===== src/rtl/edp_muldiv_seq.sv =====
// Step sequencer for EDP multiply/divide: radix-4 Booth multiply and non-restoring divide.
// Drives adder function, AR/ARX load and MQ shift control broadcast to all EDP slices.
module edp_muldiv_seq #(
   parameter int MUL_STEPS = 18,
   parameter int DIV_STEPS = 36,
   parameter int CNT_W     = 6
) (
   input  logic             clk_edp_h,
   input  logic             mr_reset_l,
   input  logic             start_h,
   input  logic             op_div_h,
   input  logic             abort_h,
   input  logic             div_ovf_h,
   input  logic             mq_34_h,
   input  logic             mq_35_h,
   input  logic             ad_00_h,
   output logic             busy_h,
   output logic             done_h,
   output logic             ovf_h,
   output logic [2:0]       ad_func_h,
   output logic             ar_load_h,
   output logic [1:0]       mq_sel_h,
   output logic             q_bit_h,
   output logic [CNT_W-1:0] step_cnt_h
);

   typedef enum logic [2:0] {
      S_IDLE,
      S_SETUP,
      S_STEP,
      S_FIXUP,
      S_DONE
   } state_t;

   localparam logic [2:0] AD_PASS  = 3'd0;
   localparam logic [2:0] AD_ADD   = 3'd1;
   localparam logic [2:0] AD_SUB   = 3'd2;
   localparam logic [2:0] AD_ADD2  = 3'd3;
   localparam logic [2:0] AD_SUB2  = 3'd4;

   localparam logic [1:0] MQ_HOLD  = 2'd0;
   localparam logic [1:0] MQ_SHR2  = 2'd1;
   localparam logic [1:0] MQ_SHL1  = 2'd2;

   localparam logic [CNT_W-1:0] MUL_CNT = CNT_W'(MUL_STEPS);
   localparam logic [CNT_W-1:0] DIV_CNT = CNT_W'(DIV_STEPS);
   localparam logic [CNT_W-1:0] CNT_ONE = CNT_W'(1);

   state_t           state_q, state_d;
   logic [CNT_W-1:0] cnt_q, cnt_d;
   logic             booth_cry_q, booth_cry_d;
   logic             op_div_q, op_div_d;
   logic             ovf_q, ovf_d;

   always_ff @(posedge clk_edp_h or negedge mr_reset_l) begin
      if (!mr_reset_l) begin
         state_q     <= S_IDLE;
         cnt_q       <= '0;
         booth_cry_q <= 1'b0;
         op_div_q    <= 1'b0;
         ovf_q       <= 1'b0;
      end else begin
         state_q     <= state_d;
         cnt_q       <= cnt_d;
         booth_cry_q <= booth_cry_d;
         op_div_q    <= op_div_d;
         ovf_q       <= ovf_d;
      end
   end

   always_comb begin
      state_d     = state_q;
      cnt_d       = cnt_q;
      booth_cry_d = booth_cry_q;
      op_div_d    = op_div_q;
      ovf_d       = ovf_q;
      busy_h      = 1'b0;
      done_h      = 1'b0;
      ovf_h       = 1'b0;
      ad_func_h   = AD_PASS;
      ar_load_h   = 1'b0;
      mq_sel_h    = MQ_HOLD;
      q_bit_h     = 1'b0;

      case (state_q)
         S_IDLE: begin
            if (start_h) begin
               state_d  = S_SETUP;
               op_div_d = op_div_h;
            end
         end

         S_SETUP: begin
            busy_h      = 1'b1;
            cnt_d       = op_div_q ? DIV_CNT : MUL_CNT;
            booth_cry_d = 1'b0;
            if (op_div_q && div_ovf_h) begin
               ovf_d   = 1'b1;
               state_d = S_DONE;
            end else begin
               state_d = S_STEP;
            end
         end

         S_STEP: begin
            busy_h    = 1'b1;
            ar_load_h = 1'b1;
            cnt_d     = cnt_q - CNT_ONE;
            if (op_div_q) begin
               mq_sel_h = MQ_SHL1;
               q_bit_h  = ~ad_00_h;
               // The first divide step always subtracts; later steps restore by sign.
               if ((cnt_q == DIV_CNT) || !ad_00_h) begin
                  ad_func_h = AD_SUB;
               end else begin
                  ad_func_h = AD_ADD;
               end
            end else begin
               mq_sel_h    = MQ_SHR2;
               booth_cry_d = mq_34_h;
               case ({mq_34_h, mq_35_h, booth_cry_q})
                  3'b001, 3'b010: ad_func_h = AD_ADD;
                  3'b011:         ad_func_h = AD_ADD2;
                  3'b100:         ad_func_h = AD_SUB2;
                  3'b101, 3'b110: ad_func_h = AD_SUB;
                  default:        ad_func_h = AD_PASS;
               endcase
            end
            if (cnt_q == CNT_ONE) begin
               state_d = (op_div_q && ad_00_h) ? S_FIXUP : S_DONE;
            end
         end

         S_FIXUP: begin
            busy_h    = 1'b1;
            ad_func_h = AD_ADD;
            ar_load_h = 1'b1;
            state_d   = S_DONE;
         end

         S_DONE: begin
            busy_h  = 1'b1;
            done_h  = 1'b1;
            ovf_h   = ovf_q;
            ovf_d   = 1'b0;
            state_d = S_IDLE;
         end

         default: begin
            state_d = S_IDLE;
         end
      endcase

      // Abort overrides everything, including the outputs of the current cycle.
      if (abort_h) begin
         state_d     = S_IDLE;
         cnt_d       = '0;
         booth_cry_d = 1'b0;
         ovf_d       = 1'b0;
         busy_h      = 1'b0;
         done_h      = 1'b0;
         ovf_h       = 1'b0;
         ad_func_h   = AD_PASS;
         ar_load_h   = 1'b0;
         mq_sel_h    = MQ_HOLD;
         q_bit_h     = 1'b0;
      end
   end

   assign step_cnt_h = cnt_q;

endmodule


===== config.mk =====
export PLATFORM = asap7
export DESIGN_NAME = edp_muldiv_seq
export DESIGN_NICKNAME = d
export VERILOG_FILES = /design/src/rtl/edp_muldiv_seq.sv
export SDC_FILE = /design/constraint.sdc
export NUM_CORES = 1
export LEC_CHECK = 0
export ABC_CLOCK_PERIOD_IN_PS = 190
export BUFFER_PORTS_ARGS = -buffer_cell BUFx2_ASAP7_75t_R
export CAP_MARGIN = 5
export CORE_MARGIN = 1
export CORE_UTILIZATION = 45
export CORNER = BC
export CTS_BUF_LIST = BUFx8_ASAP7_75t_R
export CTS_CLUSTER_DIAMETER = 15
export DETAILED_ROUTE_END_ITERATION = 10
export PLACE_DENSITY = 0.69
export SYNTH_ARGS = -nofsm -noshare
export SYNTH_HDL_FRONTEND = slang
export SYNTH_SLANG_ARGS = --single-unit

===== constraint.sdc =====
# times in ps, capacitances in fF
create_clock -name clk_edp_h -period 190 [get_ports clk_edp_h]
set_input_delay 38 -clock clk_edp_h [delete_from_list [all_inputs] [get_ports clk_edp_h]]
set_output_delay 38 -clock clk_edp_h [all_outputs]
set_load 3 [all_outputs]

Yosys cells after proc, flatten, opt, wreduce, memory -nomap -nowiden. Index checks and enable logic that the tools add are counted.

Memories: 0. Word-level logic and storage cells: 72. RAM bits: 0. Bits in read-only memories: 0. Latch bits: 0. Register bits: 12.

Multiplexer cells: 34. Shift operators: 0. Div/mod/pow operators: 0. Magnitude comparators: 0. Equality and inequality tests: 16. Reduce and logical (&&, ||, !) cells: 15. $mul: 0. Bitwise operators: 1. Add/sub/neg operators: 1.

Operators with widths (count): $pmux 3 s4 (2); $mux 3 (7); $mux 1 (15); $eq 3x2->1 const B (4); $eq 3x3->1 const B (4); $mux 6 (2); $ne 3x3->1 const B (4); $pmux 6 s2 (1); $mux 2 (4); $reduce_and 2->1 (4); $eq 3x1->1 const B (2); $eq 6x1->1 const B (1); $eq 6x6->1 const B (1); $pmux 3 s2 (1); $reduce_bool 3->1 (2); $reduce_or 2->1 (3); $sub 6x1->6 const B (1); $pmux 1 s2 (2); $reduce_or 4->1 (1); $logic_not 3->1 (1); $logic_and 1x1->1 (2); $logic_not 1->1 (1); $logic_or 1x1->1 (1); $not 1->1 (1).

Longest topological paths before layout. Gate-level depths: netlist (run 1).

Depth after elaboration: 6. Gate-level depth with buffers: 5.

Least setup slack after synthesis (run 1). No wires, ideal clock.

Kind: flip-flop to output port. Start point: register state_q[1]. End point: output port ad_func_h[2]. Path slack: -5.7 ps. Path buffers: 0. Data required time: 152.0 ps. Cell stages (with the launch flop): 5. Data arrival time: 157.7 ps. Path through: DFFASRHQNx1 -> INVx1 -> AND4x2 -> AND2x2 -> AND4x1.

Word-level cells in the longest chain between the ends: 3. Elaborated cells on any way between the ends: 4. Those cells by class: 2 x eq/ne; 2 x mux.

RTL lines: start, declared (RTL line 49) `state_t state_q, state_d;`; start signal, assigned (RTL line 63) `state_q <= state_d;`; $eq 3x2->1 (RTL line 85) `case (state_q)`; $pmux 3 s2 * (RTL line 85); $mux 3 * (RTL line 155) `if (abort_h) begin`; end, declared (RTL line 20) `output logic [2:0] ad_func_h,`.

Every way passes the cells marked *; elsewhere a longest branch is shown, timed or not.

Worst setup path in the final report (run 1). Same ends and word-level chain as after synthesis.

==> results of run 1 <==
==> cell usage after synthesis (2+ instances only) <==
cell	number
OA211x2_ASAP7_75t_R	6
AND3x1_ASAP7_75t_R	7
BUFx6f_ASAP7_75t_R	2
INVx2_ASAP7_75t_R	2
AO21x1_ASAP7_75t_R	7
OAI21x1_ASAP7_75t_R	3
OAI22x1_ASAP7_75t_R	2
AND4x2_ASAP7_75t_R	2
AND5x1_ASAP7_75t_R	2
AO32x1_ASAP7_75t_R	2
DFFASRHQNx1_ASAP7_75t_R	12
OA21x2_ASAP7_75t_R	7
NOR2x1_ASAP7_75t_R	5
AND2x2_ASAP7_75t_R	9
INVx1_ASAP7_75t_R	20
OR2x2_ASAP7_75t_R	2
OR3x1_ASAP7_75t_R	5
AND4x1_ASAP7_75t_R	4
NAND2x1_ASAP7_75t_R	3
==> metal layers <==
| metal | track usage [%] | wire length [um] | up-vias |
|---|---|---|---|
| M7 | 0 | 0 | - |
| M6 | 0 | 0 | 0 |
| M5 | 2.81 | 15 | 0 |
| M4 | 1.55 | 24 | 18 |
| M3 | 15.2 | 175 | 77 |
| M2 | 15.0 | 122 | 712 |
| M1 | - | - | 505 |
==> worst register-to-register path, stage by stage, from the launching register on <==
cell and delay (ps):
DFFASRHQNx1_ASAP7_75t_R 52, BUFx3_ASAP7_75t_R 22, BUFx6f_ASAP7_75t_R 14, XOR2x1_ASAP7_75t_R 20, AO21x2_ASAP7_75t_R 26, OA211x2_ASAP7_75t_R 31, NOR2x1_ASAP7_75t_R 8
==> area by class of cell <==
class                   instances  area [um^2]
fillers                       184         9.80
multi-input cells              76         8.24
flip-flops and latches         12         4.55
repair buffers                 49         4.32
well taps                      40         1.17
inverters                      22         1.04
clock buffers                   4        0.700
tie cells                      12        0.525
==> state kept, by name (all words and copies together) (netlist names) <==
register     cells
step_cnt_h       6
state_q          3
booth_cry_q      1
op_div_q         1
ovf_q            1
==> final timing paths <==
kind                                      startpoint                   endpoint  slack (ps)  cells past startpoint
setup reg to reg              state_q[1]$_DFFE_PN0P_  step_cnt_h[3]$_DFFE_PN0P_           4                      6
setup / recovery              state_q[1]$_DFFE_PN0P_               ad_func_h[2]         -23                      5
max in group asynchronous                 mr_reset_l    booth_cry_q$_DFFE_PN0P_         172                      1
min in group clk_edp_h                      op_div_h       op_div_q$_DFFE_PN0P_          19                      2
hold reg to reg            step_cnt_h[5]$_DFFE_PN0P_  step_cnt_h[5]$_DFFE_PN0P_          52                      2
hold / removal                            mr_reset_l          ovf_q$_DFFE_PN0P_           7                      1
==> metrics by stage <==
step	instances	setup TNS (ps)	total power, uW	hold WS [ps]	util (%)
floorplan	128	0	257	21.1	-
global placement	201	0	301	42.3	60.9
detailed placement	201	0	303	42.2	60.9
CTS	212	-132	448	9.15	66.2
global route	215	-164	466	8.71	67.7
finish	215	-135	454	6.94	67.7
==> cells in the final DEF, fill, tap and decap left out <==
cell type                Yosys  final
INVx1_ASAP7_75t_R           20     17
OR3x1_ASAP7_75t_R            5      5
OR3x4_ASAP7_75t_R            1      1
NOR2x1_ASAP7_75t_R           5      5
AO32x1_ASAP7_75t_R           2      2
XOR2x2_ASAP7_75t_R           1      1
BUFx3_ASAP7_75t_R            1     28
OAI22x1_ASAP7_75t_R          2      2
AND5x2_ASAP7_75t_R           1      1
INVx2_ASAP7_75t_R            2      5
BUFx6f_ASAP7_75t_R           2      4
AND4x2_ASAP7_75t_R           2      2
AND4x1_ASAP7_75t_R           4      4
AO21x1_ASAP7_75t_R           7      6
AO21x2_ASAP7_75t_R           0      1
AND2x4_ASAP7_75t_R           0      2
OA21x2_ASAP7_75t_R           7      7
OA211x2_ASAP7_75t_R          6      6
AO221x1_ASAP7_75t_R          1      1
DFFASRHQNx1_ASAP7_75t_R     12     12
BUFx8_ASAP7_75t_R            1      4
OAI21x1_ASAP7_75t_R          3      3
AOI211x1_ASAP7_75t_R         1      1
BUFx2_ASAP7_75t_R            1     16
AND3x1_ASAP7_75t_R           7      7
NAND2x1_ASAP7_75t_R          3      3
XNOR2x2_ASAP7_75t_R          1      1
XOR2x1_ASAP7_75t_R           1      1
TIEHIx1_ASAP7_75t_R          1     12
OR2x4_ASAP7_75t_R            1      1
AND2x2_ASAP7_75t_R           9      7
AND5x1_ASAP7_75t_R           2      2
AO221x2_ASAP7_75t_R          1      1
BUFx4f_ASAP7_75t_R           0      1
AND3x2_ASAP7_75t_R           1      1
OR2x2_ASAP7_75t_R            2      2
==> report_power, final <==
group / switching [uW] / internal, uW / leakage (uW) / total (uW)
clock: 35.6 / 94.7 / 0.000609 / 130
sequential: 10.8 / 83.3 / 0.00125 / 94.2
combinational: 113 / 116 / 0.0119 / 229
total: 160 / 294 / 0.0138 / 454
==> logic make-up (layout without fill, tap and decap cells) <==
group / Yosys count / count (layout) / synth area share, %
other: 1 / 12 / 0.303
buffers and inverters: 28 / 75 / 11.9
AO/OA/AOI/OAI: 30 / 30 / 23.5
flip-flops: 12 / 12 / 31.5
AND/OR/NAND/NOR: 43 / 43 / 29.3
XOR/XNOR: 3 / 3 / 3.44
==> what timing repair did <==
item | 4_1_cts | 5_1_grt
setup buffers | 7 | 4
endpoints found under the setup margin | 9 | 13
pin swaps | 5 | 5
gates resized for setup | 11 | 7
==> flow_summary_export.csv, run 1 <==
group,metric,value,unit
sta,setup_repair_after_global_routing_missed_its_margin,"true",
sta,timing.final.hold_violations,0,
final_layout,drive_above_1_share,52.6,%
place,buffer_ports.inserted,24,
outcome,outcome,"finished with violations",
setup_path,cpPeakStageDelay,52,ps
clock_tree,clock_tree.htree_level_count,1,
floorplanning,core,30.3,um^2
pwr,p_per_area,22100,nW/um^2
logic_synthesis,synth_area_per_cell,0.123,um^2
logic_synthesis,synth_ff_type,"DFFASRHQNx1_ASAP7_75t_R",
floorplanning,floorplan.die.width,7.66,um
place,dpl.hpwl,245,um
sta,final.setup.worst_slack,-23.3,ps
clock_tree,cts.root.buffer_cell,"BUFx8_ASAP7_75t_R",
place,postPlaceCellArea,18.5,um^2
routing,route.detailed.drc,0,
floorplanning,top_level_ports,25,
logic_synthesis,synth_cell_type_count,34,
routing,detail_route.first_pass.iterations,2,
place,dp_slack,8.97,ps
setup_path,number_of_buffers_and_inverters_on_the_critical_path,2,
logic_synthesis,synth_area_leaders,"DFFASRHQNx1_ASAP7_75t_R 32%, INVx1_ASAP7_75t_R 6.1%, AND2x2_ASAP7_75t_R 5.5%",
floorplanning,floorplan.initialDensity,47.5,%
global_routing,grt_use_total,7.12,%
sta,slew_headroom,86.6,%
routing,route.detailed.wl_per_inst,1.57,um
logic_synthesis,synth-seq-area-share,31.5,%
floorplanning,rows,20,
final_layout,postLayoutCellArea,20.5,um^2
routing,wl,337,um
setup_path,critical-path-slowest-cell,"DFFASRHQNx1_ASAP7_75t_R",
clock_tree,tritoncts,"done",
global_routing,number_of_global_route_vias_before_repair,1249,
clock_tree,cts_buffers,3,
final_layout,syn2layout_area_growth,42.4,%
sta,layout_min_cycle_time,213,ps
final_layout,finalNetCount,185,
floorplanning,die_area,58.7,um^2
global_routing,grt_max_degree,13,
setup_path,critical_path.max_fanout,4,
logic_synthesis,post_synth_arst_share,100,%
sta,maxSlewViolCount,0,
setup_path,setup.worst_path.end_class,"output port",
final_layout,antenna_cells_inserted,0,
clock_tree,cts_hold_buffers,0,
worst_hold_path,hold_path.class,"in2async",
pwr,vdd_ir_drop_max,9.44,mV
job,max_cap_viol_count,0,
global_routing,globalRouteOverflowTotal,0,
setup_path,timing.critical_path.arrival,175,ps
logic_synthesis,count_of_mapped_cells_out_of_synthesis,117,
sta,period_utilisation_layout,112,%
setup_path,criticalPathCategory,"reg2out",
clock_tree,clk_latency,33,ps
routing,drt.antenna.violating_nets,0,
sta,max_freq,4.69,GHz
sta,max_slew.worst_pin.slew,42.8,ps
routing,dr_total_vias,1312,
logic_synthesis,synthesis.area,14.4,um^2
setup_path,worst-endpoint-required,152,ps
floorplanning,chipHeight,7.66,um
logic_synthesis,synth_top_area_share,31.5,%
pwr,standby_leakage_power,0.0138,uW
routing,detail_route.iter0.violations,22,
setup_path,startpoint_kind_of_the_worst_setup_timing_path,"flip-flop",
global_routing,first_pass_grt_wire_length,541,um
clock_tree,cts_buffer_depth,2,
clock_tree,clock_pin_slew_on_the_worst_setup_and_hold_paths,9,ps
logic_synthesis,yosys_warnings,1,
logic_synthesis,ys_seq_elements,12,
sta,finClkSkew,0.956,ps
sta,setup_viol,9,
place,final_weighted_congestion_of_routability_driven_global_placement,0.474,
outcome,violated_checks,"setup timing",
clock_tree,cts_sinks,12,
setup_path,critical-path-top-delay-family,"simple AND/OR/NAND/NOR gates",
logic_synthesis,yosysTopAreaCell,"DFFASRHQNx1_ASAP7_75t_R",
setup_path,chain_of_cells_forming_the_critical_path,"INVx2 -> AND4x2 -> AND2x4 -> AND4x1 -> BUFx3",
routing,route.detailed.vias_per_inst,6.10,
No activity file was read; power rests on OpenSTA's default activity.
==> inputs of run 2 (changes only) <==
==> constraint.sdc (replaced) <==
# times in ps, capacitances in fF
create_clock -name clk_edp_h -period 190 [get_ports clk_edp_h]
set_input_delay 38 -clock clk_edp_h [delete_from_list [all_inputs] [get_ports clk_edp_h]]
set_output_delay 38 -clock clk_edp_h [all_outputs]
set_load 2 [all_outputs]
==> flow_summary_export.csv, run 2 (synthesis gave the netlist of run 1 again) <==
group,metric,value,unit
outcome,outcome,"finished with violations",
outcome,violated_checks,"setup timing",
final_layout,filler_cells_inserted,161,
floorplanning,die_area,58.7,um^2
clock_tree,cts_buffers,3,
setup_path,worst-endpoint-required,152,ps
sta,hold_ws,8.04,ps
setup_path,startpoint_kind_of_the_worst_setup_timing_path,"flip-flop",
final_layout,mostFrequentLayoutCell,"BUFx3_ASAP7_75t_R",
setup_path,critical_path.max_fanout,2,
floorplanning,core,30.3,um^2
floorplanning,floorplan.initialDensity,47.5,%
global_routing,grt_use_total,7.51,%
sta,period_utilisation_layout,110,%
routing,wl,348,um
clock_tree,tritoncts,"done",
pwr,p_per_area,21900,nW/um^2
sta,maxSlewViolCount,0,
pwr,netSwitchingPower,157,uW
global_routing,grt_max_degree,13,
final_layout,largest_reg_flops,6,
clock_tree,cts_buffer_depth,2,
pwr,vdd_ir_drop_max,12.8,mV
setup_path,criticalPathCategory,"reg2out",
sta,finClkSkew,0.985,ps
routing,detail_route.iter0.violations,13,
floorplanning,chipHeight,7.66,um
sta,slew_headroom,87.1,%
routing,dr_total_vias,1311,
place,buffer_ports.inserted,24,
final_layout,antenna_cells_inserted,0,
setup_path,setup.worst_path.end_class,"output port",
pwr,clock_power_share,29.5,%
pwr,seq_power_share,20.7,%
sta,max_freq,4.77,GHz
final_layout,finalNetCount,185,
clock_tree,clk_latency,33,ps
setup_path,reg2regPathDepth,6,
floorplanning,floorplan.die.width,7.66,um
clock_tree,clock_tree.htree_level_count,1,
pwr,power_frac_comb,49.8,%
routing,route.detailed.vias_per_inst,6.10,
clock_tree,clock_pin_slew_on_the_worst_setup_and_hold_paths,9,ps
pwr,p_int,291,uW
global_routing,globalRouteOverflowTotal,0,
global_routing,number_of_global_route_vias_before_repair,1233,
final_layout,final_util,67.5,%
pwr,standby_leakage_power,0.0135,uW
place,dpl.hpwl,262,um
routing,route.detailed.drc,0,
sta,final.setup.worst_slack,-19.6,ps
routing,route.detailed.wl_per_inst,1.62,um
floorplanning,top_level_ports,25,
sta,setup_viol,9,
final_layout,drive_above_1_share,51.4,%
final_layout,layout_common_cells,"31 x BUFx3_ASAP7_75t_R, 19 x INVx1_ASAP7_75t_R, 15 x BUFx2_ASAP7_75t_R",
setup_path,timing.critical_path.arrival,172,ps
place,final_weighted_congestion_of_routability_driven_global_placement,0.538,
sta,setup_repair_after_global_routing_missed_its_margin,"true",
routing,detail_route.first_pass.iterations,4,
pwr,power.switching_fraction,35.1,%
sta,timing.final.hold_violations,0,
routing,drt.antenna.violating_nets,0,
clock_tree,cts.root.buffer_cell,"BUFx8_ASAP7_75t_R",
floorplanning,rows,20,
clock_tree,cts_sinks,12,
global_routing,first_pass_grt_wire_length,566,um
final_layout,syn2layout_area_growth,42.0,%
sta,max_slew.worst_pin.slew,41.3,ps
worst_hold_path,hold_path.class,"in2async",
job,max_cap_viol_count,0,
sta,layout_min_cycle_time,210,ps
==> run 2: per-layer routing <==
metal | up-vias | wire length [um] | GRT usage (%)
M7 | - | 0 | 0
M6 | 0 | 0 | 0
M5 | 0 | 11 | 2.16
M4 | 15 | 46 | 2.83
M3 | 105 | 173 | 15.5
M2 | 686 | 116 | 16.0
M1 | 505 | - | -
==> run 2: through the flow <==
stage | total power [uW] | worst slack [ps] | area, um^2 | TNS [ps] | cells
after detailed placement | 300 | 3.89 | 18.3 | 0 | 200
after global placement | 296 | 5.63 | 18.3 | 0 | 200
after CTS | 447 | -19.4 | 20.4 | -98.4 | 215
after global routing | 460 | -23.8 | 20.5 | -145 | 215
final | 448 | -19.6 | 20.5 | -109 | 215
after floorplan | 252 | 4.41 | 14.9 | 0 | 128
==> run 2: path summary, 6_finish.rpt <==
kind | from | endpoint | slack (ps)
setup / recovery | state_q[1]$_DFFE_PN0P_ | ad_func_h[2] | -20
setup reg to reg | state_q[1]$_DFFE_PN0P_ | step_cnt_h[3]$_DFFE_PN0P_ | 5
hold reg to reg | step_cnt_h[5]$_DFFE_PN0P_ | step_cnt_h[5]$_DFFE_PN0P_ | 54
max in group asynchronous | mr_reset_l | ovf_q$_DFFE_PN0P_ | 173
min in group clk_edp_h | op_div_h | op_div_q$_DFFE_PN0P_ | 19
hold / removal | mr_reset_l | step_cnt_h[2]$_DFFE_PN0P_ | 8
==> run 2: timing repair <==
| item | CTS | global route |
|---|---|---|
| resized for setup | 15 | 2 |
| endpoints found under the setup margin | 9 | 10 |
| hold buffers | 0 | 0 |
| setup buffers | 11 | 0 |
| pin swaps | 9 | 3 |
==> run 2: layout make-up <==
class	instances	area, um^2	area share, %
multi-input cells	76	8.28	40.5
flip-flops and latches	12	4.55	22.2
repair buffers	49	4.24	20.7
well taps	40	1.17	5.70
inverters	22	1.01	4.91
clock buffers	4	0.700	3.42
tie cells	12	0.525	2.56
==> run 2: power by group through the flow <==
stage / registers, uW / clock network, uW / logic [uW]
2_1_floorplan: 96.7 / 0 / 155
6_report: 92.9 / 132 / 223
3_5_place_dp: 95.7 / 0 / 204
3_3_place_gp: 95.2 / 0 / 201
5_1_grt: 93.8 / 136 / 231
4_1_cts: 93.0 / 132 / 222
==> run 2: critical path, cell delays in order, from the launching register on <==
cell and delay [ps]:
DFFASRHQNx1_ASAP7_75t_R 48, INVx2_ASAP7_75t_R 10, AND4x2_ASAP7_75t_R 30, AND2x4_ASAP7_75t_R 15
AND4x1_ASAP7_75t_R 21, BUFx3_ASAP7_75t_R 14
